This design was run with modified .lib files in place of the original ASAP7 PDK's. Gate delays, capacitances and power were changed (see the excerpt below), so these are not the results of the original ASAP7. The PDK's .lef, .gds and wire RC files are unchanged.

==> src/rtl/sl_tx_queued_if.sv <==
// Word-offer channel of the queued SL transmitter: data, length and valid/ready handshake.
interface sl_tx_queued_if #(
  parameter int MAX_WIDTH = 32
);
  localparam int LW = $clog2(MAX_WIDTH + 1);

  logic [MAX_WIDTH-1:0] s_data;
  logic [LW-1:0]        s_len;
  logic                 s_valid;
  logic                 s_ready;

  modport master (output s_data, output s_len, output s_valid, input s_ready);
  modport slave  (input s_data, input s_len, input s_valid, output s_ready);
endinterface

==> src/rtl/sl_tx_queued.sv <==
// Queued SL two-wire transmitter: a small word FIFO feeding an LSB-first serializer
// with a programmable phase length, odd/even line parity and a stop symbol.
module sl_tx_queued #(
  parameter int MAX_WIDTH  = 32,
  parameter int FIFO_DEPTH = 4,
  parameter int DIV_WIDTH  = 8
) (
  input  logic                            clk,
  input  logic                            reset_n,
  sl_tx_queued_if.slave                   bus,
  input  logic [DIV_WIDTH-1:0]            bit_div,
  input  logic                            en,
  output logic                            sl0,
  output logic                            sl1,
  output logic                            busy,
  output logic [$clog2(FIFO_DEPTH+1)-1:0] fifo_level,
  output logic                            err_len
);
  localparam int LW = $clog2(MAX_WIDTH + 1);
  localparam int PW = $clog2(FIFO_DEPTH);
  localparam int CW = $clog2(FIFO_DEPTH + 1);

  typedef enum logic [2:0] {
    ST_IDLE   = 3'd0,
    ST_LOAD   = 3'd1,
    ST_ACTIVE = 3'd2,
    ST_GAP    = 3'd3,
    ST_PARITY = 3'd4,
    ST_STOP   = 3'd5,
    ST_TAIL   = 3'd6
  } state_t;

  // Parity after sending one more bit: par0 follows the zero count (seeded 1), par1 the one count.
  function automatic logic [1:0] par_update(input logic p0, input logic p1, input logic b);
    return {p0 ^ ~b, p1 ^ b};
  endfunction

  // Line levels {sl0, sl1} that belong to a state; the active line is pulled low.
  function automatic logic [1:0] line_levels(input state_t st, input logic b,
                                             input logic p0, input logic p1);
    logic [1:0] lv;
    case (st)
      ST_ACTIVE: lv = {b, ~b};
      ST_PARITY: lv = {p0, p1};
      ST_STOP:   lv = 2'b00;
      default:   lv = 2'b11;
    endcase
    return lv;
  endfunction

  logic [MAX_WIDTH-1:0] mem_data_r [FIFO_DEPTH];
  logic [LW-1:0]        mem_len_r  [FIFO_DEPTH];
  logic [PW-1:0]        wr_ptr_r;
  logic [PW-1:0]        rd_ptr_r;
  logic [CW-1:0]        level_r;
  logic                 err_len_r;

  logic                 full_s;
  logic                 empty_s;
  logic                 offer_s;
  logic                 len_ok_s;
  logic                 push_s;
  logic                 pop_s;
  logic [MAX_WIDTH-1:0] head_data_s;
  logic [LW-1:0]        head_len_s;

  state_t               state_r;
  state_t               state_nxt_s;
  logic [MAX_WIDTH-1:0] shift_r;
  logic [MAX_WIDTH-1:0] shift_nxt_s;
  logic [LW-1:0]        cnt_r;
  logic [LW-1:0]        cnt_nxt_s;
  logic [DIV_WIDTH-1:0] timer_r;
  logic [DIV_WIDTH-1:0] timer_nxt_s;
  logic [DIV_WIDTH-1:0] div_r;
  logic [DIV_WIDTH-1:0] div_nxt_s;
  logic                 par0_r;
  logic                 par1_r;
  logic [1:0]           par_nxt_s;
  logic                 phase_end_s;
  logic [1:0]           lines_nxt_s;
  logic                 sl0_r;
  logic                 sl1_r;

  assign full_s      = (level_r == CW'(FIFO_DEPTH));
  assign empty_s     = (level_r == {CW{1'b0}});
  assign offer_s     = bus.s_valid & ~full_s;
  assign len_ok_s    = (bus.s_len != {LW{1'b0}}) && (bus.s_len <= LW'(MAX_WIDTH));
  assign push_s      = offer_s & len_ok_s;
  assign head_data_s = mem_data_r[rd_ptr_r];
  assign head_len_s  = mem_len_r[rd_ptr_r];
  assign phase_end_s = (timer_r == {DIV_WIDTH{1'b0}});

  assign bus.s_ready = ~full_s;
  assign fifo_level  = level_r;
  assign err_len     = err_len_r;
  assign busy        = (state_r != ST_IDLE);
  assign sl0         = sl0_r;
  assign sl1         = sl1_r;

  // Word FIFO storage, pointers, occupancy and the illegal-length flag.
  always_ff @(posedge clk or negedge reset_n) begin
    if (!reset_n) begin
      for (int i = 0; i < FIFO_DEPTH; i++) begin
        mem_data_r[i] <= {MAX_WIDTH{1'b0}};
        mem_len_r[i]  <= {LW{1'b0}};
      end
      wr_ptr_r  <= {PW{1'b0}};
      rd_ptr_r  <= {PW{1'b0}};
      level_r   <= {CW{1'b0}};
      err_len_r <= 1'b0;
    end else begin
      if (push_s) begin
        mem_data_r[wr_ptr_r] <= bus.s_data;
        mem_len_r[wr_ptr_r]  <= bus.s_len;
        wr_ptr_r             <= wr_ptr_r + PW'(1);
      end
      if (pop_s) begin
        rd_ptr_r <= rd_ptr_r + PW'(1);
      end
      if (push_s && !pop_s) begin
        level_r <= level_r + CW'(1);
      end else if (!push_s && pop_s) begin
        level_r <= level_r - CW'(1);
      end
      err_len_r <= offer_s & ~len_ok_s;
    end
  end

  // Sequencer next state; line levels are derived from the next state so they land with it.
  always_comb begin
    state_nxt_s = state_r;
    shift_nxt_s = shift_r;
    cnt_nxt_s   = cnt_r;
    div_nxt_s   = div_r;
    par_nxt_s   = {par0_r, par1_r};
    pop_s       = 1'b0;
    if (phase_end_s) begin
      timer_nxt_s = div_r;
    end else begin
      timer_nxt_s = timer_r - DIV_WIDTH'(1);
    end
    case (state_r)
      ST_IDLE: begin
        timer_nxt_s = timer_r;
        if (en && !empty_s) begin
          state_nxt_s = ST_LOAD;
        end else begin
          state_nxt_s = ST_IDLE;
        end
      end
      ST_LOAD: begin
        pop_s       = 1'b1;
        shift_nxt_s = head_data_s;
        cnt_nxt_s   = head_len_s;
        div_nxt_s   = bit_div;
        timer_nxt_s = bit_div;
        par_nxt_s   = par_update(1'b1, 1'b0, head_data_s[0]);
        state_nxt_s = ST_ACTIVE;
      end
      ST_ACTIVE: begin
        if (phase_end_s) begin
          state_nxt_s = ST_GAP;
        end else begin
          state_nxt_s = ST_ACTIVE;
        end
      end
      ST_GAP: begin
        if (phase_end_s) begin
          shift_nxt_s = shift_r >> 1;
          cnt_nxt_s   = cnt_r - LW'(1);
          if (cnt_r != LW'(1)) begin
            par_nxt_s   = par_update(par0_r, par1_r, shift_r[1]);
            state_nxt_s = ST_ACTIVE;
          end else begin
            state_nxt_s = ST_PARITY;
          end
        end else begin
          state_nxt_s = ST_GAP;
        end
      end
      ST_PARITY: begin
        if (phase_end_s) begin
          state_nxt_s = ST_STOP;
        end else begin
          state_nxt_s = ST_PARITY;
        end
      end
      ST_STOP: begin
        if (phase_end_s) begin
          state_nxt_s = ST_TAIL;
        end else begin
          state_nxt_s = ST_STOP;
        end
      end
      ST_TAIL: begin
        if (phase_end_s && en && !empty_s) begin
          state_nxt_s = ST_LOAD;
        end else if (phase_end_s) begin
          state_nxt_s = ST_IDLE;
        end else begin
          state_nxt_s = ST_TAIL;
        end
      end
      default: begin
        state_nxt_s = ST_IDLE;
      end
    endcase
    lines_nxt_s = line_levels(state_nxt_s, shift_nxt_s[0], par_nxt_s[1], par_nxt_s[0]);
  end

  // Sequencer state, datapath and registered line drivers.
  always_ff @(posedge clk or negedge reset_n) begin
    if (!reset_n) begin
      state_r <= ST_IDLE;
      shift_r <= {MAX_WIDTH{1'b0}};
      cnt_r   <= {LW{1'b0}};
      timer_r <= {DIV_WIDTH{1'b0}};
      div_r   <= {DIV_WIDTH{1'b0}};
      par0_r  <= 1'b1;
      par1_r  <= 1'b0;
      sl0_r   <= 1'b1;
      sl1_r   <= 1'b1;
    end else begin
      state_r <= state_nxt_s;
      shift_r <= shift_nxt_s;
      cnt_r   <= cnt_nxt_s;
      timer_r <= timer_nxt_s;
      div_r   <= div_nxt_s;
      par0_r  <= par_nxt_s[1];
      par1_r  <= par_nxt_s[0];
      sl0_r   <= lines_nxt_s[1];
      sl1_r   <= lines_nxt_s[0];
    end
  end
endmodule

==> src/flat_wrapper.sv <==
// flat-port wrapper written by rule: the top's interface ports become plain ports
module sl_tx_queued_flat 
#(
  parameter int MAX_WIDTH  = 32,
  parameter int FIFO_DEPTH = 4,
  parameter int DIV_WIDTH  = 8
)
  (clk, reset_n, bit_div, en, sl0, sl1, busy, fifo_level, err_len, bus_s_data, bus_s_len, bus_s_valid, bus_s_ready);
  sl_tx_queued_if #(.MAX_WIDTH(MAX_WIDTH)) bus_i ();
  input  logic clk;
  input  logic reset_n;
  input  logic [DIV_WIDTH-1:0] bit_div;
  input  logic en;
  output logic sl0;
  output logic sl1;
  output logic busy;
  output logic [$clog2(FIFO_DEPTH+1)-1:0] fifo_level;
  output logic err_len;
  input wire logic [$bits(bus_i.s_data)-1:0] bus_s_data;
  input wire logic [$bits(bus_i.s_len)-1:0] bus_s_len;
  input wire logic [$bits(bus_i.s_valid)-1:0] bus_s_valid;
  output wire logic [$bits(bus_i.s_ready)-1:0] bus_s_ready;
  assign bus_i.s_data = bus_s_data;
  assign bus_i.s_len = bus_s_len;
  assign bus_i.s_valid = bus_s_valid;
  assign bus_s_ready = bus_i.s_ready;
  sl_tx_queued #(.MAX_WIDTH(MAX_WIDTH), .FIFO_DEPTH(FIFO_DEPTH), .DIV_WIDTH(DIV_WIDTH)) u_core (.clk(clk), .reset_n(reset_n), .bus(bus_i), .bit_div(bit_div), .en(en), .sl0(sl0), .sl1(sl1), .busy(busy), .fifo_level(fifo_level), .err_len(err_len));
endmodule
==> config.mk <==
export PLATFORM = asap7
export DESIGN_NAME = sl_tx_queued_flat
export DESIGN_NICKNAME = d
export VERILOG_FILES = /design/src/rtl/sl_tx_queued_if.sv /design/src/rtl/sl_tx_queued.sv /design/src/flat_wrapper.sv
export SDC_FILE = /design/constraint.sdc
export NUM_CORES = 1
export LEC_CHECK = 0
export ABC_AREA = 1
export BUFFER_PORTS_ARGS = -buffer_cell BUFx2_ASAP7_75t_R
export CAP_MARGIN = 15
export CORE_MARGIN = 1.5
export CORE_UTILIZATION = 40
export CORNER = TC
export CTS_BUF_LIST = BUFx2_ASAP7_75t_R
export DETAILED_ROUTE_END_ITERATION = 7
export SETUP_SLACK_MARGIN = 30.0
export SYNTH_ARGS = -nofsm -noshare
export SYNTH_HDL_FRONTEND = slang
export SYNTH_SLANG_ARGS = --single-unit
export TC_NLDM_LIB_FILES = /design/modified/asap7sc7p5t_AO_RVT_TT_nldm_211120.lib /design/modified/asap7sc7p5t_INVBUF_RVT_TT_nldm_220122.lib /design/modified/asap7sc7p5t_OA_RVT_TT_nldm_211120.lib /design/modified/asap7sc7p5t_SIMPLE_RVT_TT_nldm_211120.lib /design/modified/asap7sc7p5t_SEQ_RVT_TT_nldm_220123.lib
==> constraint.sdc <==
# times in ps, capacitances in fF
create_clock -name clk -period 560 [get_ports clk]
set_clock_uncertainty 5 [all_clocks]
set_input_delay 140 -clock clk [delete_from_list [all_inputs] [get_ports clk]]
set_output_delay 140 -clock clk [all_outputs]
set_load 1 [all_outputs]
==> asap7_excerpts/config.mk <==
# Some lines of asap7/config.mk
# The design's config.mk overrides what is set with ?=.
export DONT_USE_CELLS          = *x1p*_ASAP7* *xp*_ASAP7*
export DONT_USE_CELLS          += SDF* ICG*
export PLACE_DENSITY ?= 0.60
export MIN_ROUTING_LAYER       ?= M2
export MIN_CLK_ROUTING_LAYER   ?= M4
export MAX_ROUTING_LAYER       ?= M7
==> asap7_excerpts/tech.lef <==
# Some lines of asap7/lef/asap7_tech_1x_201209.lef
LAYER M1
  TYPE ROUTING ;
  DIRECTION VERTICAL ;
  PITCH 0.036 ;
  WIDTH 0.018 ;
END M1
LAYER M2
  TYPE ROUTING ;
  DIRECTION HORIZONTAL ;
  WIDTH 0.018 ;
  PITCH 0.045 0.036 ;
END M2
LAYER M3
  TYPE ROUTING ;
  DIRECTION VERTICAL ;
  PITCH 0.036 ;
  WIDTH 0.018 ;
END M3
LAYER M4
  TYPE ROUTING ;
  DIRECTION HORIZONTAL ;
  PITCH 0.048 ;
  WIDTH 0.024 ;
END M4
LAYER M5
  TYPE ROUTING ;
  DIRECTION VERTICAL ;
  PITCH 0.048 ;
  WIDTH 0.024 ;
END M5
LAYER M6
  TYPE ROUTING ;
  DIRECTION HORIZONTAL ;
  PITCH 0.064 ;
  WIDTH 0.032 ;
END M6
LAYER M7
  TYPE ROUTING ;
  DIRECTION VERTICAL ;
  PITCH 0.064 ;
  WIDTH 0.032 ;
  TYPE ROUTING ;
  DIRECTION VERTICAL ;
END M7
# Some lines of asap7/lef/asap7sc7p5t_28_R_1x_220121a.lef
SITE asap7sc7p5t
  CLASS CORE ;
  SIZE 0.054 BY 0.270 ;
END asap7sc7p5t
==> asap7_excerpts/setRC.tcl <==
# Some lines of asap7/setRC.tcl
# kohm/um and fF/um, for estimates until the routed wires are extracted.
set_layer_rc -layer M2 -resistance 4.62311E-02 -capacitance 1.84542E-01
set_layer_rc -layer M3 -resistance 3.63251E-02 -capacitance 1.53955E-01
set_layer_rc -layer M4 -resistance 2.03083E-02 -capacitance 1.89434E-01
set_layer_rc -layer M5 -resistance 1.93005E-02 -capacitance 1.71593E-01
set_layer_rc -layer M6 -resistance 1.18619E-02 -capacitance 1.76146E-01
set_layer_rc -layer M7 -resistance 1.25311E-02 -capacitance 1.47030E-01
set_wire_rc -signal -resistance 3.23151E-02 -capacitance 1.73323E-01
set_wire_rc -clock -resistance 5.13971E-02 -capacitance 1.44549E-01
==> asap7_excerpts/modified/cells.lib <==
/* Modified .lib (not the original ASAP7 values) */
/* Excerpt of the modified library that the flow read. It holds, for a selection of cell families,
   the type with the most total area after synthesis of the first run. Some cells of the worst setup
   path after synthesis of the first run are included. Delay tables are given for some arcs of that
   path, cut to the rows and columns near its slews and loads. Where several tables fit an arc's
   edges, the slowest sets its delay; tables that set no delay on this path are left out. The other
   tables are samples, cut to their first index points. All files have the units and conditions of
   the first. Other cells, attributes and tables are omitted. */
/* /design/modified/asap7sc7p5t_AO_RVT_TT_nldm_211120.lib (modified) */
library (asap7sc7p5t_AO_RVT_TT_nldm_211120) {
  delay_model : table_lookup;
  capacitive_load_unit (1,ff);
  leakage_power_unit : "1pW";
  time_unit : "1ps";
  voltage_unit : "1V";
  nom_voltage : 0.7;
  lu_table_template (delay_template_7x7_x1) {
    variable_1 : input_net_transition;
    variable_2 : total_output_net_capacitance;
  }
  cell (AO21x1_ASAP7_75t_R) {
    area : 0.08748;
    leakage_power () {
      value : 140.746;
    }
    pin (Y) {
      direction : output;
      function : "(A1 * A2) + (B)";
      timing () {
        related_pin : "A1";
        timing_sense : positive_unate;
        timing_type : combinational;
        cell_rise (delay_template_7x7_x1) {
          index_1 ("5, 10, 20");
          index_2 ("0.72, 1.44, 2.88");
          values ( \
            "19.8576, 23.7552, 30.8374", \
            "21.1771, 25.0728, 32.1485", \
            "23.6008, 27.5006, 34.5908" \
          );
        }
      }
    }
    pin (A1) {
      direction : input;
      capacitance : 0.772875;
    }
    pin (A2) {
      direction : input;
      capacitance : 0.792328;
    }
    pin (B) {
      direction : input;
      capacitance : 0.793324;
    }
  }
}
/* /design/modified/asap7sc7p5t_INVBUF_RVT_TT_nldm_220122.lib (modified) */
library (asap7sc7p5t_INVBUF_RVT_TT_nldm_211120) {
  lu_table_template (delay_template_7x7_x1) {
    variable_1 : input_net_transition;
    variable_2 : total_output_net_capacitance;
  }
  cell (BUFx2_ASAP7_75t_R) {
    area : 0.0729;
    leakage_power () {
      value : 167.804;
    }
    pin (Y) {
      direction : output;
      function : "A";
    }
    pin (A) {
      direction : input;
      capacitance : 0.747991;
    }
  }
  cell (BUFx3_ASAP7_75t_R) {
    area : 0.08748;
    pin (Y) {
      direction : output;
      function : "A";
      timing () {
        related_pin : "A";
        timing_sense : positive_unate;
        timing_type : combinational;
        cell_fall (delay_template_7x7_x1) {
          index_1 ("5, 10, 20");
          index_2 ("1.44, 2.88, 5.76");
          values ( \
            "11.6477, 13.2067, 15.8378", \
            "12.833, 14.3965, 17.0265", \
            "15.4157, 16.9655, 19.581" \
          );
        }
      }
    }
    pin (A) {
      direction : input;
      capacitance : 0.881426;
    }
  }
  cell (BUFx6f_ASAP7_75t_R) {
    area : 0.1458;
    pin (Y) {
      direction : output;
      function : "A";
      timing () {
        related_pin : "A";
        timing_sense : positive_unate;
        timing_type : combinational;
        cell_rise (delay_template_7x7_x1) {
          index_1 ("10, 20, 40");
          index_2 ("2.88, 5.76, 11.52");
          values ( \
            "11.4939, 13.1855, 16.1665", \
            "13.8079, 15.4925, 18.4612", \
            "17.2972, 19.0335, 22.0347" \
          );
        }
      }
    }
    pin (A) {
      direction : input;
      capacitance : 1.68402;
    }
  }
  cell (INVx1_ASAP7_75t_R) {
    area : 0.04374;
    leakage_power () {
      value : 66.5064;
    }
    pin (Y) {
      direction : output;
      function : "!A";
    }
    pin (A) {
      direction : input;
      capacitance : 0.77491;
    }
  }
  cell (INVx4_ASAP7_75t_R) {
    area : 0.08748;
    pin (Y) {
      direction : output;
      function : "!A";
      timing () {
        related_pin : "A";
        timing_sense : negative_unate;
        timing_type : combinational;
        cell_rise (delay_template_7x7_x1) {
          index_1 ("10, 20");
          index_2 ("2.88, 5.76, 11.52, 23.04");
          values ( \
            "5.86004, 7.91182, 11.934, 20.0218", \
            "7.79912, 10.4647, 14.6737, 22.7504" \
          );
        }
      }
    }
    pin (A) {
      direction : input;
      capacitance : 2.92056;
    }
  }
}
/* /design/modified/asap7sc7p5t_OA_RVT_TT_nldm_211120.lib (modified) */
library (asap7sc7p5t_OA_RVT_TT_nldm_211120) {
  lu_table_template (delay_template_7x7_x1) {
    variable_1 : input_net_transition;
    variable_2 : total_output_net_capacitance;
  }
  power_lut_template (power_template_7x7_x1) {
    variable_1 : input_transition_time;
    variable_2 : total_output_net_capacitance;
  }
  cell (OAI21x1_ASAP7_75t_R) {
    area : 0.11664;
    leakage_power () {
      value : 148.49;
    }
    pin (Y) {
      direction : output;
      function : "(!A1 * !A2) + (!B)";
      timing () {
        related_pin : "B";
        timing_sense : negative_unate;
        timing_type : combinational;
        when : "(!A1 * A2)";
        cell_rise (delay_template_7x7_x1) {
          index_1 ("5, 10, 20");
          index_2 ("0.72, 1.44");
          values ( \
            "5.53067, 6.93874", \
            "7.14638, 8.67185", \
            "9.45678, 11.5399" \
          );
        }
      }
      internal_power () {
        related_pin : "B";
        when : "(!A1 * A2)";
        rise_power (power_template_7x7_x1) {
          index_1 ("5, 10");
          index_2 ("0.72, 1.44");
          values ( \
            "0.622229, 0.628912", \
            "0.604105, 0.616209" \
          );
        }
      }
    }
    pin (A1) {
      direction : input;
      capacitance : 1.10128;
    }
    pin (A2) {
      direction : input;
      capacitance : 0.942972;
    }
    pin (B) {
      direction : input;
      capacitance : 1.23818;
    }
  }
}
/* /design/modified/asap7sc7p5t_SIMPLE_RVT_TT_nldm_211120.lib (modified) */
library (asap7sc7p5t_SIMPLE_RVT_TT_nldm_211120) {
  lu_table_template (delay_template_7x7_x1) {
    variable_1 : input_net_transition;
    variable_2 : total_output_net_capacitance;
  }
  power_lut_template (power_template_7x7_x1) {
    variable_1 : input_transition_time;
    variable_2 : total_output_net_capacitance;
  }
  cell (AND2x2_ASAP7_75t_R) {
    area : 0.08748;
    leakage_power () {
      value : 301.07;
    }
    pin (Y) {
      direction : output;
      function : "(A * B)";
      timing () {
        related_pin : "A";
        timing_sense : positive_unate;
        timing_type : combinational;
        cell_rise (delay_template_7x7_x1) {
          index_1 ("5, 10, 20");
          index_2 ("1.44, 2.88");
          values ( \
            "18.6405, 22.0778", \
            "19.8025, 23.2294", \
            "22.017, 25.4381" \
          );
        }
      }
    }
    pin (A) {
      direction : input;
      capacitance : 0.686323;
    }
    pin (B) {
      direction : input;
      capacitance : 0.747377;
    }
  }
  cell (NAND2x1_ASAP7_75t_R) {
    area : 0.08748;
    leakage_power () {
      value : 109.483;
    }
    pin (Y) {
      direction : output;
      function : "(!A) + (!B)";
      internal_power () {
        related_pin : "B";
        rise_power (power_template_7x7_x1) {
          index_1 ("5, 10");
          index_2 ("0.72, 1.44");
          values ( \
            "0.333499, 0.346766", \
            "0.320379, 0.330773" \
          );
        }
      }
    }
    pin (A) {
      direction : input;
      capacitance : 1.13871;
    }
    pin (B) {
      direction : input;
      capacitance : 1.13888;
    }
  }
  cell (NAND2x2_ASAP7_75t_R) {
    area : 0.1458;
    pin (Y) {
      direction : output;
      function : "(!A) + (!B)";
      timing () {
        related_pin : "A";
        timing_sense : negative_unate;
        timing_type : combinational;
        cell_fall (delay_template_7x7_x1) {
          index_1 ("5, 10, 20");
          index_2 ("1.44, 2.88, 5.76");
          values ( \
            "6.02823, 7.74149, 11.1164", \
            "7.09481, 8.82649, 12.2144", \
            "8.52444, 10.5578, 14.1972" \
          );
        }
      }
    }
    pin (A) {
      direction : input;
      capacitance : 2.21036;
    }
    pin (B) {
      direction : input;
      capacitance : 2.34545;
    }
  }
  cell (NOR2x1_ASAP7_75t_R) {
    area : 0.08748;
    leakage_power () {
      value : 116.529;
    }
    pin (Y) {
      direction : output;
      function : "(!A * !B)";
      timing () {
        related_pin : "A";
        timing_sense : negative_unate;
        timing_type : combinational;
        cell_rise (delay_template_7x7_x1) {
          index_1 ("5, 10, 20");
          index_2 ("0.72, 1.44, 2.88");
          values ( \
            "7.97669, 10.388, 15.1384", \
            "9.26898, 11.6994, 16.4744", \
            "11.3208, 14.0251, 18.8258" \
          );
        }
      }
    }
    pin (A) {
      direction : input;
      capacitance : 1.33181;
    }
    pin (B) {
      direction : input;
      capacitance : 1.35285;
    }
  }
  cell (OR2x2_ASAP7_75t_R) {
    area : 0.08748;
    pin (Y) {
      direction : output;
      function : "(A) + (B)";
      timing () {
        related_pin : "B";
        timing_sense : positive_unate;
        timing_type : combinational;
        cell_fall (delay_template_7x7_x1) {
          index_1 ("5, 10, 20, 40");
          index_2 ("1.44, 2.88");
          values ( \
            "14.0989, 16.2317", \
            "14.9412, 17.064", \
            "16.9395, 19.0626", \
            "20.625, 22.78" \
          );
        }
      }
    }
    pin (A) {
      direction : input;
      capacitance : 0.542187;
    }
    pin (B) {
      direction : input;
      capacitance : 0.557217;
    }
  }
  cell (OR3x1_ASAP7_75t_R) {
    area : 0.08748;
    leakage_power () {
      value : 119.532;
    }
    pin (Y) {
      direction : output;
      function : "(A) + (B) + (C)";
    }
    pin (A) {
      direction : input;
      capacitance : 0.632915;
    }
    pin (B) {
      direction : input;
      capacitance : 0.591776;
    }
    pin (C) {
      direction : input;
      capacitance : 0.592082;
    }
  }
  cell (TIEHIx1_ASAP7_75t_R) {
    area : 0.04374;
    leakage_power () {
      value : 0.982053;
    }
    pin (H) {
      direction : output;
      function : "1";
    }
  }
  cell (XOR2x2_ASAP7_75t_R) {
    area : 0.16038;
    leakage_power () {
      value : 516.877;
    }
    pin (Y) {
      direction : output;
      function : "(A * !B) + (!A * B)";
      timing () {
        related_pin : "A";
        timing_sense : positive_unate;
        timing_type : combinational;
        when : "!B";
        cell_rise (delay_template_7x7_x1) {
          index_1 ("5, 10, 20");
          index_2 ("1.44, 2.88");
          values ( \
            "25.3091, 29.6014", \
            "26.6344, 30.9238", \
            "29.092, 33.3613" \
          );
        }
      }
    }
    pin (A) {
      direction : input;
      capacitance : 0.865587;
    }
    pin (B) {
      direction : input;
      capacitance : 0.913709;
    }
  }
}
/* /design/modified/asap7sc7p5t_SEQ_RVT_TT_nldm_220123.lib (modified) */
library (asap7sc7p5t_SEQ_RVT_TT_nldm_220123) {
  lu_table_template (delay_template_7x7) {
    variable_1 : input_net_transition;
    variable_2 : total_output_net_capacitance;
  }
  power_lut_template (passive_power_template_7x1) {
    variable_1 : input_transition_time;
  }
  cell (DFFASRHQNx1_ASAP7_75t_R) {
    area : 0.37908;
    leakage_power () {
      value : 562.682;
    }
    pin (QN) {
      direction : output;
      function : "IQN";
      timing () {
        related_pin : "CLK";
        timing_sense : non_unate;
        timing_type : rising_edge;
        cell_rise (delay_template_7x7) {
          index_1 ("5, 10");
          index_2 ("0.72, 1.44, 2.88");
          values ( \
            "45.6445, 50.2606, 57.8514", \
            "47.1795, 51.7941, 59.3901" \
          );
        }
      }
    }
    pin (CLK) {
      direction : input;
      capacitance : 0.652688;
      internal_power () {
        when : "(!D * !RESETN * !SETN * !QN)";
        rise_power (passive_power_template_7x1) {
          index_1 ("5, 10, 20");
          values ( \
            "0.448584, 0.443701, 0.435503" \
          );
        }
      }
    }
    pin (D) {
      direction : input;
      capacitance : 0.791967;
    }
    pin (RESETN) {
      direction : input;
      capacitance : 1.0431;
    }
    pin (SETN) {
      direction : input;
      capacitance : 1.52202;
    }
    ff (IQN,IQNN) {
      clear : "!SETN";
      clocked_on : "CLK";
      next_state : "!D";
      preset : "!RESETN";
    }
  }
}
Results with the modified .lib:
* Use of the excerpt's cells after synthesis of the first run
Instances and area:
- DFFASRHQNx1 | count 221, area 83.777 µm²
- OAI21x1 | count 205, area 23.911 µm²
- NAND2x1 | count 213, area 18.633 µm²
- INVx1 | count 239, area 10.454 µm²
- OR3x1 | count 96, area 8.398 µm²
- AO21x1 | count 94, area 8.223 µm²
- BUFx2 | count 45, area 3.280 µm²
- NAND2x2 | count 14, area 2.041 µm²
- BUFx3 | count 19, area 1.662 µm²
- NOR2x1 | count 18, area 1.575 µm²
- XOR2x2 | count 6, area 0.962 µm²
- OR2x2 | count 9, area 0.787 µm²
- BUFx6f | count 5, area 0.729 µm²
- AND2x2 | count 4, area 0.350 µm²
- INVx4 | count 1, area 0.087 µm²
- TIEHIx1 | count 1, area 0.044 µm²
- types not in the excerpt (15) | count 106, area 12.714 µm²
- all cells | count 1296, area 177.628 µm²

* Cell delays on the worst setup path before layout of the first run
OpenSTA, ideal clock, no wires.
Launch: kind input-to-reg, input arrival 140.0 ps
Arc by arc:
- OR5x1 | arc E->Y, transitions fall->fall, input transition 0.0 ps, fanout 2, load 2.90 fF, arc delay 34.9 ps
- NAND2x2 | arc B->Y, transitions fall->rise, input transition 19.6 ps, fanout 2, load 3.00 fF, arc delay 13.8 ps
- NAND2x2 | arc A->Y, transitions rise->fall, input transition 15.9 ps, fanout 4, load 2.76 fF, arc delay 9.7 ps
- OR2x2 | arc B->Y, transitions fall->fall, input transition 10.5 ps, fanout 1, load 0.88 fF, arc delay 14.2 ps
- BUFx3 | arc A->Y, transitions fall->fall, input transition 5.8 ps, fanout 7, load 5.68 fF, arc delay 16.0 ps
- OR3x1 | arc A->Y, transitions fall->fall, input transition 12.1 ps, fanout 1, load 1.68 fF, arc delay 19.8 ps
- BUFx6f | arc A->Y, transitions fall->fall, input transition 11.7 ps, fanout 8, load 11.18 fF, arc delay 16.8 ps
- INVx4 | arc A->Y, transitions fall->rise, input transition 12.2 ps, fanout 6, load 7.11 fF, arc delay 9.4 ps
- BUFx6f | arc A->Y, transitions rise->rise, input transition 12.9 ps, fanout 10, load 10.98 fF, arc delay 16.6 ps
- NAND2x1 | arc B->Y, transitions rise->fall, input transition 14.3 ps, fanout 1, load 1.24 fF, arc delay 8.7 ps
- OAI21x1 | arc B->Y, transitions fall->rise, input transition 10.3 ps, fanout 1, load 0.79 fF, arc delay 7.4 ps
At the end point: data arrival time 307.3 ps, data required time 530.3 ps, setup slack 223.0 ps

Results with the modified .lib:
==> results of run 1 <==
## critical path, stage by stage (launching register included)
cell                     delay [ps]
DFFASRHQNx1_ASAP7_75t_R          88
INVx1_ASAP7_75t_R                59
OR3x1_ASAP7_75t_R                47
BUFx2_ASAP7_75t_R                23
## power groups by stage
stage / logic, mW / registers [mW] / clock network (mW)
after floorplan: 1.39 / 1.46 / 0
after global placement: 1.45 / 1.49 / 0
after detailed placement: 1.46 / 1.49 / 0
after CTS: 1.47 / 1.47 / 0.326
after global routing: 1.53 / 1.48 / 0.345
final: 1.46 / 1.46 / 0.319
## sequential cells by signal, summed over array words and instances, names as in the netlist
name,flops
u_core.cnt_r,6
u_core.div_r,8
u_core.err_len,1
u_core.fifo_level,3
u_core.mem_data_r,128
u_core.mem_len_r,24
u_core.par0_r,1
u_core.par1_r,1
u_core.rd_ptr_r,2
u_core.shift_r,32
u_core.sl0,1
u_core.sl1,1
u_core.state_r,3
u_core.timer_r,8
u_core.wr_ptr_r,2
## routing by layer
metal  up-vias  routed length [um]  share of wire (%)
M7           -                   0                  0
M6           0                   0                  0
M5           0                  94                2.7
M4          92                 274                7.8
M3         523                1720                 49
M2        6665                1430                 41
M1        4419                   -                  -
## cell usage in the layout (no fill, tap or decap)
cell and n:
AND2x2_ASAP7_75t_R 4, AND2x4_ASAP7_75t_R 1, AND3x1_ASAP7_75t_R 4, AO21x1_ASAP7_75t_R 94, AO32x1_ASAP7_75t_R 1, AOI21x1_ASAP7_75t_R 3
BUFx2_ASAP7_75t_R 105, BUFx3_ASAP7_75t_R 9, BUFx6f_ASAP7_75t_R 7, DFFASRHQNx1_ASAP7_75t_R 221, INVx1_ASAP7_75t_R 239, INVx2_ASAP7_75t_R 8
INVx4_ASAP7_75t_R 1, NAND2x1_ASAP7_75t_R 213, NAND2x2_ASAP7_75t_R 14, NAND3x1_ASAP7_75t_R 2, NOR2x1_ASAP7_75t_R 18, NOR3x1_ASAP7_75t_R 1
OA211x2_ASAP7_75t_R 56, OA21x2_ASAP7_75t_R 6, OAI21x1_ASAP7_75t_R 205, OAI22x1_ASAP7_75t_R 12, OR2x2_ASAP7_75t_R 9, OR3x1_ASAP7_75t_R 96
OR3x2_ASAP7_75t_R 3, OR4x1_ASAP7_75t_R 2, OR5x1_ASAP7_75t_R 1, TIEHIx1_ASAP7_75t_R 221, XOR2x2_ASAP7_75t_R 6
## metrics by stage
step	power (mW)	area, um^2
6_report	3.24	194
5_1_grt	3.35	194
4_1_cts	3.26	194
3_5_place_dp	2.95	190
3_3_place_gp	2.94	190
2_1_floorplan	2.86	187
## final timing paths
kind / slack (ps) / to / from / depth (start not counted)
setup / recovery: 120 / busy / u_core.state_r[0] / 3
hold / removal: 44 / u_core.mem_data_r[9] / u_core.mem_data_r[9] / 1
setup reg to reg: 178 / u_core.cnt_r[3] / u_core.state_r[2] / 8
hold reg to reg: 44 / u_core.mem_data_r[9] / u_core.mem_data_r[9] / 1
max in group asynchronous: 379 / u_core.mem_data_r[93] / reset_n / 2
min in group asynchronous: 64 / u_core.mem_data_r[32] / reset_n / 1
## cell families after synthesis
family | synth area share [%]
AND/OR/NAND/NOR | 18.8
buffers and inverters | 10.1
flip-flops | 47.2
AO/OA/AOI/OAI | 23.4
XOR/XNOR | 0.542
other | 0.0246
## area by class of cell
cell class	instances	area share, %
clock buffers	49	1.84
clock inverters	5	0.150
inverters	243	5.52
multi-input cells	751	39.0
flip-flops and latches	221	43.1
well taps	154	2.31
tie cells	221	4.98
repair buffers	72	3.03
==> flow_metrics.tcl, run 1 <==
set metrics [dict create \
    endpoint_required_time_on_the_critical_path_ps 415 \
    post_synth_inst_count 1296 \
    finish.net_count 1598 \
    multi_input_logic_area_um2 75.8 \
    route.antenna.remaining_nets 0 \
    finalCriticalPeriod_ps 440 \
    status "finished, final reports clean" \
    setup_slack_ps 120 \
    yosys_most_used_dff "DFFASRHQNx1_ASAP7_75t_R" \
    dpl.hpwl_mm 2.23 \
    gp_congestion 0.550 \
    power_density_nw_per_um2 16700 \
    hold_violations 0 \
    netlist_area_um2 178 \
    drt-total-wl_mm 3.52 \
    clock_h_tree_levels 2 \
    grt_use_m4_pct 1.93 \
    hold_slack_ps 43.9 \
    setup_tns_ps 0 \
    final_cells 1716 \
    grt_pass1_vias 10700 \
    worstHoldPathType "flip-flop to flip-flop" \
    max-cap-violations 0 \
    share_seq_of_total_power_pct 45.1 \
    timing_max_transition_violations_final 0 \
    min_period_over_period_pct 78.5 \
    ys_ff_latch 221 \
    clock_tree_buffer_depth 3 \
    power_switching_share_pct 33.2 \
    wire_length_of_the_first_global_routing_pass_mm 5.61 \
    dieArea_um2 579 \
    row_count 77 \
    synth.avg_cell_area_um2 0.137 \
    yosys-top-cells-count "239 x INVx1_ASAP7_75t_R, 221 x DFFASRHQNx1_ASAP7_75t_R, 213 x NAND2x1_ASAP7_75t_R" \
    endpoint_kind "output pin" \
    p_int_mw 2.17 \
    count_of_clock_tree_sinks 221 \
    yosys.cell_count.top_type "INVx1_ASAP7_75t_R" \
    grt_util_m3_pct 14.6 \
    clkLatencyLatePin_ps 74 \
    placeableCoreArea_um2 438 \
    netSwitchingPower_mw 1.08 \
    grt_start_max_net_pins 123 \
    insertedDiodeCount 0 \
    post_synth_main_area_contributors "DFFASRHQNx1_ASAP7_75t_R 47%, OAI21x1_ASAP7_75t_R 13%, NAND2x1_ASAP7_75t_R 10%, INVx1_ASAP7_75t_R 5.9%, OR3x1_ASAP7_75t_R 4.7%" \
    type_of_origin_of_the_critical_path "flip-flop" \
    area.sequential_um2 83.8 \
    timing.final.setup_violations 0 \
    grt_util_all_layers_pct 7.33 \
    fillerInstances 2315 \
    die_height_um 24.1 \
    post_synth_num_cell_types 31 \
    area.growth.synth_to_final_pct 9.36 \
    cts-resized-gates 0 \
    globalRoute.totalOverflow 0 \
    share_of_final_layout_standard_cells_stronger_than_drive_strength_1_pct 14.7 \
    start_util_pct 40.6 \
    dr.first_iter.drc_count 228 \
    total_leakage_power_nw 166 \
    detail_route.drc_violations 0 \
    avgRoutedWirePerCell_um 2.05 \
    yosys.area.top_type "DFFASRHQNx1_ASAP7_75t_R" \
    cts_hold_buffers 0 \
    dr_total_vias 11700 \
    arrival_ps 295 \
    ctsRootBufferMaster "BUFx2_ASAP7_75t_R" \
    num_io_pins 58 \
    critical_path.max_fanout 14 \
    worst_setup_slack_after_placement_ps 146 \
    cts_tree "done" \
    ys_async_sr_fraction_pct 100 \
    power.share.clock_pct 9.8 \
    post_cts_setup_repair_bufs 0 \
    placement.io_buffers 57 \
    grt.busiest_layer "M2" \
    floorplan.die.width_um 24.1 \
    share_of_the_synthesized_area_in_the_top_cell_type_pct 47.2 \
    post_drt_via_cell_ratio 6.82 \
    cts.reportedPaths.clkPinSlew_ps 24 \
    globalRoutem2Util_pct 17.8 \
    synthesis_warnings 1 \
    timing_worst_slew_pin_value_ps 212 \
    grt_setup_unrepaired "false" \
    post_synthesis_sequential_area_ratio_pct 47.2 \
    cts_buffers 38 \
    maxClockFrequency_ghz 2.27 \
    comb_power_share_pct 45.0 \
    post-route-util_pct 44.4 \
    placedCellCount 1662 \
    irDropWorstVdd_uv 4730 \
    drt-pass1-iter-count 3 \
    slew-limit-headroom_pct 33.8 \
    classification_of_the_worst_setup_path "flip-flop to output pin" \
]
Power figures use the tool's default switching activity.
==> inputs of run 2 (changes only) <==
Clock period 560 ps to 378 ps, I/O delays scaled along.
Results with the modified .lib:
==> run 2 against run 1 <==
  * Cell count up 1.0%
  * Sequential share of layout area is 0.43 points lower
  * Via count grew 0.77%
  * Sequential power grew 47%
  * Clock power up 47%
  * Flip-flop and latch count stayed put
  * Worst hold slack got worse by 33 ps
==> flow_metrics.tcl, run 2 (synthesized netlist as in run 1, its figures left out) <==
set metrics [dict create \
    setup_tns_ps 0 \
    grt_pass1_vias 10900 \
    cts_buffers 37 \
    post_drt_via_cell_ratio 6.80 \
    most_common_library_cell_in_the_layout_ignoring_fill_and_taps "INVx1_ASAP7_75t_R" \
    crit_buf_inv 2 \
    endpoint_required_time_on_the_critical_path_ps 279 \
    wire_length_of_the_first_global_routing_pass_mm 5.64 \
    clkLatencyLatePin_ps 73 \
    dieArea_um2 579 \
    num_io_pins 58 \
    arrival_ps 223 \
    routed-wl-m4_um 253 \
    start_util_pct 40.6 \
    row_count 77 \
    rr_startpoint "u_core.timer_r[0]" \
    slew-limit-headroom_pct 32.7 \
    cts_tree "done" \
    ff2ff_setup_slack_ps 69 \
    status "finished, final reports clean" \
    detail_route.drc_violations 0 \
    drt-pass1-iter-count 4 \
    worstHoldPathType "input port to async pin" \
    timing_max_transition_violations_final 0 \
    worst_path_largest_cell_delay_ps 59 \
    cts-resized-gates 0 \
    dr.first_iter.drc_count 198 \
    share_of_final_layout_standard_cells_stronger_than_drive_strength_1_pct 15.6 \
    reg_top3 "u_core.mem_data_r x128, u_core.shift_r x32, u_core.mem_len_r x24" \
    min_period_over_period_pct 85.3 \
    clock_h_tree_levels 2 \
    critical_path.max_fanout 10 \
    endpoint_kind "output pin" \
    drt-total-wl_mm 3.54 \
    placement.io_buffers 57 \
    place_area_um2 192 \
    max_flop_register "u_core.mem_data_r" \
    finish.net_count 1615 \
    post_cts_setup_repair_bufs 3 \
    max-cap-violations 0 \
    timing.final.setup_violations 0 \
    timing_worst_slew_pin_value_ps 215 \
    classification_of_the_worst_setup_path "flip-flop to output pin" \
    dr_total_vias 11800 \
    timing.reg2reg.worst_path_depth 7 \
    ctsRootBufferMaster "BUFx2_ASAP7_75t_R" \
    grt_start_max_net_pins 85 \
    grt_util_all_layers_pct 7.39 \
    hold_violations 0 \
    die_height_um 24.1 \
    type_of_origin_of_the_critical_path "flip-flop" \
    route.antenna.remaining_nets 0 \
    area.growth.synth_to_final_pct 10.5 \
    placeableCoreArea_um2 438 \
    irDropWorstVdd_uv 6880 \
    avgRoutedWirePerCell_um 2.04 \
    grt_setup_unrepaired "false" \
    floorplan.die.width_um 24.1 \
    layout.cells.most_common_list "239 x INVx1_ASAP7_75t_R, 221 x DFFASRHQNx1_ASAP7_75t_R, 221 x TIEHIx1_ASAP7_75t_R" \
    worstSetupPathDepth 3 \
    fin_area_um2 196 \
    clock_tree_buffer_depth 3 \
    cts.reportedPaths.clkPinSlew_ps 21 \
    dpl.hpwl_mm 2.28 \
    master_of_the_slowest_instance_on_the_critical_path "DFFASRHQNx1_ASAP7_75t_R" \
    path_cells "INVx1, OR3x1, BUFx2" \
    finalCriticalPeriod_ps 322 \
    insertedDiodeCount 0 \
    cts_hold_buffers 0 \
    globalRoute.totalOverflow 0 \
    maxClockFrequency_ghz 3.10 \
    wirelength_m2_mm 1.42 \
    m3_wire_length_mm 1.76 \
    gp_congestion 0.533 \
    critical_path.reg2reg.endpoint "u_core.cnt_r[3]" \
    crit_family "flip-flops" \
    power_density_nw_per_um2 24700 \
    largest_reg_flops 128 \
    total_leakage_power_nw 171 \
    count_of_clock_tree_sinks 221 \
    fillerInstances 2365 \
]
==> run 2: cell count changes in the layout (fill, tap and decap cells not counted) <==
| cell | delta |
|---|---|
| BUFx10_ASAP7_75t_R | +1 |
| BUFx2_ASAP7_75t_R | -2 |
| BUFx3_ASAP7_75t_R | +12 |
| BUFx6f_ASAP7_75t_R | +5 |
| INVx2_ASAP7_75t_R | +2 |
==> run 2: report_power, final <==
group	leakage (nW)	switching, mW	total, mW	internal (mW)
registers	73.1	0.228	2.15	1.93
clock network	4.41	0.314	0.470	0.156
logic	93.2	1.07	2.22	1.15
==> run 2: cell type report <==
cell class	instances	area, um^2	share of cell area [%]
tap	154	4.49	2.29
inverter	243	10.7	5.46
tie	221	9.67	4.93
clock inverter	7	0.408	0.208
sequential	221	83.8	42.7
multi-input combinational	751	75.8	38.7
timing repair buffer	90	7.87	4.01
clock buffer	47	3.43	1.75
==> run 2: per-layer routing <==
| layer | share of wire (%) | vias up | track usage (%) |
|---|---|---|---|
| M1 | - | 4454 | - |
| M6 | 0 | 0 | 0 |
| M7 | 0 | - | 0 |
| M4 | 7.2 | 93 | 1.51 |
| M3 | 50 | 507 | 15.1 |
| M2 | 40 | 6735 | 17.5 |
| M5 | 2.9 | 0 | 1.90 |
==> run 2: worst max path at each step <==
stage	from	end	slack (ps)
floorplan	bus_s_len[0]	u_core.mem_len_r[10]	87
global placement	bus_s_len[0]	u_core.mem_data_r[39]	54
detailed placement	bus_s_len[0]	u_core.mem_data_r[38]	53
CTS	u_core.state_r[1]	busy	50
global route	u_core.state_r[1]	busy	39
finish	u_core.state_r[1]	busy	56
==> run 2: stage by stage <==
| stage | utilization [%] | power [mW] | hold slack [ps] | setup WS, ps | std cells |
|---|---|---|---|---|---|
| floorplan | - | 4.23 | 43.4 | 86.5 | 1516 |
| global placement | 43.9 | 4.39 | 44.7 | 54.0 | 1677 |
| detailed placement | 43.9 | 4.40 | 45.4 | 53.0 | 1677 |
| CTS | 44.8 | 4.86 | 6.87 | 49.6 | 1734 |
| global route | 44.8 | 4.99 | 2.18 | 38.9 | 1734 |
| finish | 44.8 | 4.84 | 11.2 | 55.6 | 1734 |
==> inputs of run 3 (changes only) <==
Settings changed: CORE_UTILIZATION 40 to 57, PLACE_DENSITY set to 0.8.
Results with the modified .lib:
==> run 3 against run 2 <==
  * Core utilization up 19 points
  * Critical path depth unchanged
  * Combinational power about the same
  * Sequential power about the same
  * Critical path type unchanged
  * Largest cell class unchanged
==> flow_metrics.tcl, run 3 (synthesized netlist as in run 1, its figures left out) <==
set metrics [dict create \
    status "finished, final reports clean" \
    power_mw 4.85 \
    layout.cells.most_common_list "239 x INVx1_ASAP7_75t_R, 221 x DFFASRHQNx1_ASAP7_75t_R, 221 x TIEHIx1_ASAP7_75t_R" \
    classification_of_the_worst_setup_path "flip-flop to output pin" \
    power_density_nw_per_um2 24800 \
    fin_area_um2 195 \
    worst_path_largest_cell_delay_ps 81 \
    floorplan.die.width_um 20.7 \
    reg_top3 "u_core.mem_data_r x128, u_core.shift_r x32, u_core.mem_len_r x24" \
    setup_slack_ps 39.5 \
    placeableCoreArea_um2 304 \
    cts_hold_buffers 0 \
    crit_buf_inv 2 \
    master_of_the_slowest_instance_on_the_critical_path "DFFASRHQNx1_ASAP7_75t_R" \
    grt_start_max_net_pins 123 \
    endpoint_kind "output pin" \
    num_io_pins 58 \
    area.growth.synth_to_final_pct 10.0 \
    wire_length_of_the_first_global_routing_pass_mm 5.38 \
    worst_setup_slack_after_placement_ps 49.6 \
    grt_setup_unrepaired "false" \
    placedCellCount 1650 \
    min_period_over_period_pct 89.6 \
    setup_tns_ps 0 \
    hold_slack_ps 33.4 \
    clkLatencyLatePin_ps 69 \
    worstHoldPathType "input port to flip-flop" \
    clock_h_tree_levels 2 \
    cts_tree "done" \
    dr.first_iter.drc_count 295 \
    ctsRootBufferMaster "BUFx2_ASAP7_75t_R" \
    dpl.hpwl_mm 2.19 \
    timing_max_transition_violations_final 0 \
    arrival_ps 239 \
    largest_reg_flops 128 \
    globalRoute.totalOverflow 0 \
    finalCriticalPeriod_ps 339 \
    detail_route.drc_violations 0 \
    placement.io_buffers 57 \
    type_of_origin_of_the_critical_path "flip-flop" \
    gp_congestion 0.560 \
    start_util_pct 58.4 \
    share_of_final_layout_standard_cells_stronger_than_drive_strength_1_pct 15.8 \
    dieArea_um2 427 \
    final_cells 1711 \
    timing.final.setup_violations 0 \
    place_area_um2 191 \
    clock_tree_buffer_depth 3 \
    row_count 64 \
    total_leakage_power_nw 170 \
    grt_pass1_vias 11200 \
    crit_family "flip-flops" \
    avgRoutedWirePerCell_um 1.91 \
    endpoint_required_time_on_the_critical_path_ps 279 \
    max-cap-violations 0 \
    critical_path.max_fanout 10 \
    timing_worst_slew_pin_value_ps 219 \
    post_drt_via_cell_ratio 6.95 \
    hold_violations 0 \
    maxClockFrequency_ghz 2.95 \
    drt-total-wl_mm 3.26 \
    post-route-util_pct 64.3 \
    irDropWorstVdd_uv 9380 \
    max_flop_register "u_core.mem_data_r" \
    count_of_clock_tree_sinks 221 \
    path_cells "INVx2, OR3x1, BUFx2" \
    grt_util_all_layers_pct 9.30 \
    drt-pass1-iter-count 4 \
    dr_total_vias 11900 \
    route.antenna.remaining_nets 0 \
    insertedDiodeCount 0 \
    cts.reportedPaths.clkPinSlew_ps 23 \
    die_height_um 20.7 \
    finish.net_count 1613 \
    cts_buffers 36 \
    most_common_library_cell_in_the_layout_ignoring_fill_and_taps "INVx1_ASAP7_75t_R" \
    slew-limit-headroom_pct 31.5 \
]
[run 3: path summary, 6_finish.rpt]
check,start,endpoint,slack (ps),depth (start not counted)
min reg2reg,u_core.mem_data_r[19],u_core.mem_data_r[19],44,1
max,u_core.state_r[2],busy,39,3
min in group asynchronous,reset_n,u_core.mem_data_r[122],34,1
max in group asynchronous,reset_n,u_core.mem_len_r[16],230,2
max reg2reg,u_core.state_r[2],u_core.cnt_r[2],51,8
min,bit_div[0],u_core.div_r[0],33,3
[run 3: what timing repair did]
| action | in CTS | in global routing |
|---|---|---|
| gates cloned | 0 | 0 |
| gates resized for setup | 0 | 0 |
| pin swaps | 0 | 0 |
| hold endpoints to repair | 0 | 0 |
| setup buffers | 1 | 2 |
| endpoints found under the setup margin | 1 | 1 |
[run 3: metal layers]
metal | global-route usage [%] | wire, um | vias up
M4 | 1.90 | 426 | 92
M1 | - | - | 4455
M2 | 21.5 | 1080 | 6552
M7 | 0 | 0 | -
M5 | 1.86 | 81 | 0
M3 | 19.9 | 1680 | 796
M6 | 0 | 0 | 0
[run 3: power by group]
part | internal [mW] | switching (mW)
Combinational | 1.14 | 1.06
Sequential | 1.93 | 0.228
Clock | 0.176 | 0.310
[run 3: cell type report]
type                            instances  area (um^2)
Tap cell                              128         3.73
Multi-Input combinational cell        751         75.8
Inverter                              243         10.7
Clock inverter                          4        0.262
Timing Repair Buffer                   89         7.52
Tie cell                              221         9.67
Fill cell                            1617          109
Sequential cell                       221         83.8
Clock buffer                           54         3.94
[run 3: worst register-to-register path, delay by kind of cell (launching register included)]
kind	cells	stage delay [ps]
simple gates	4	104
buf+inv	3	88
compound gates	1	31
flops	1	81
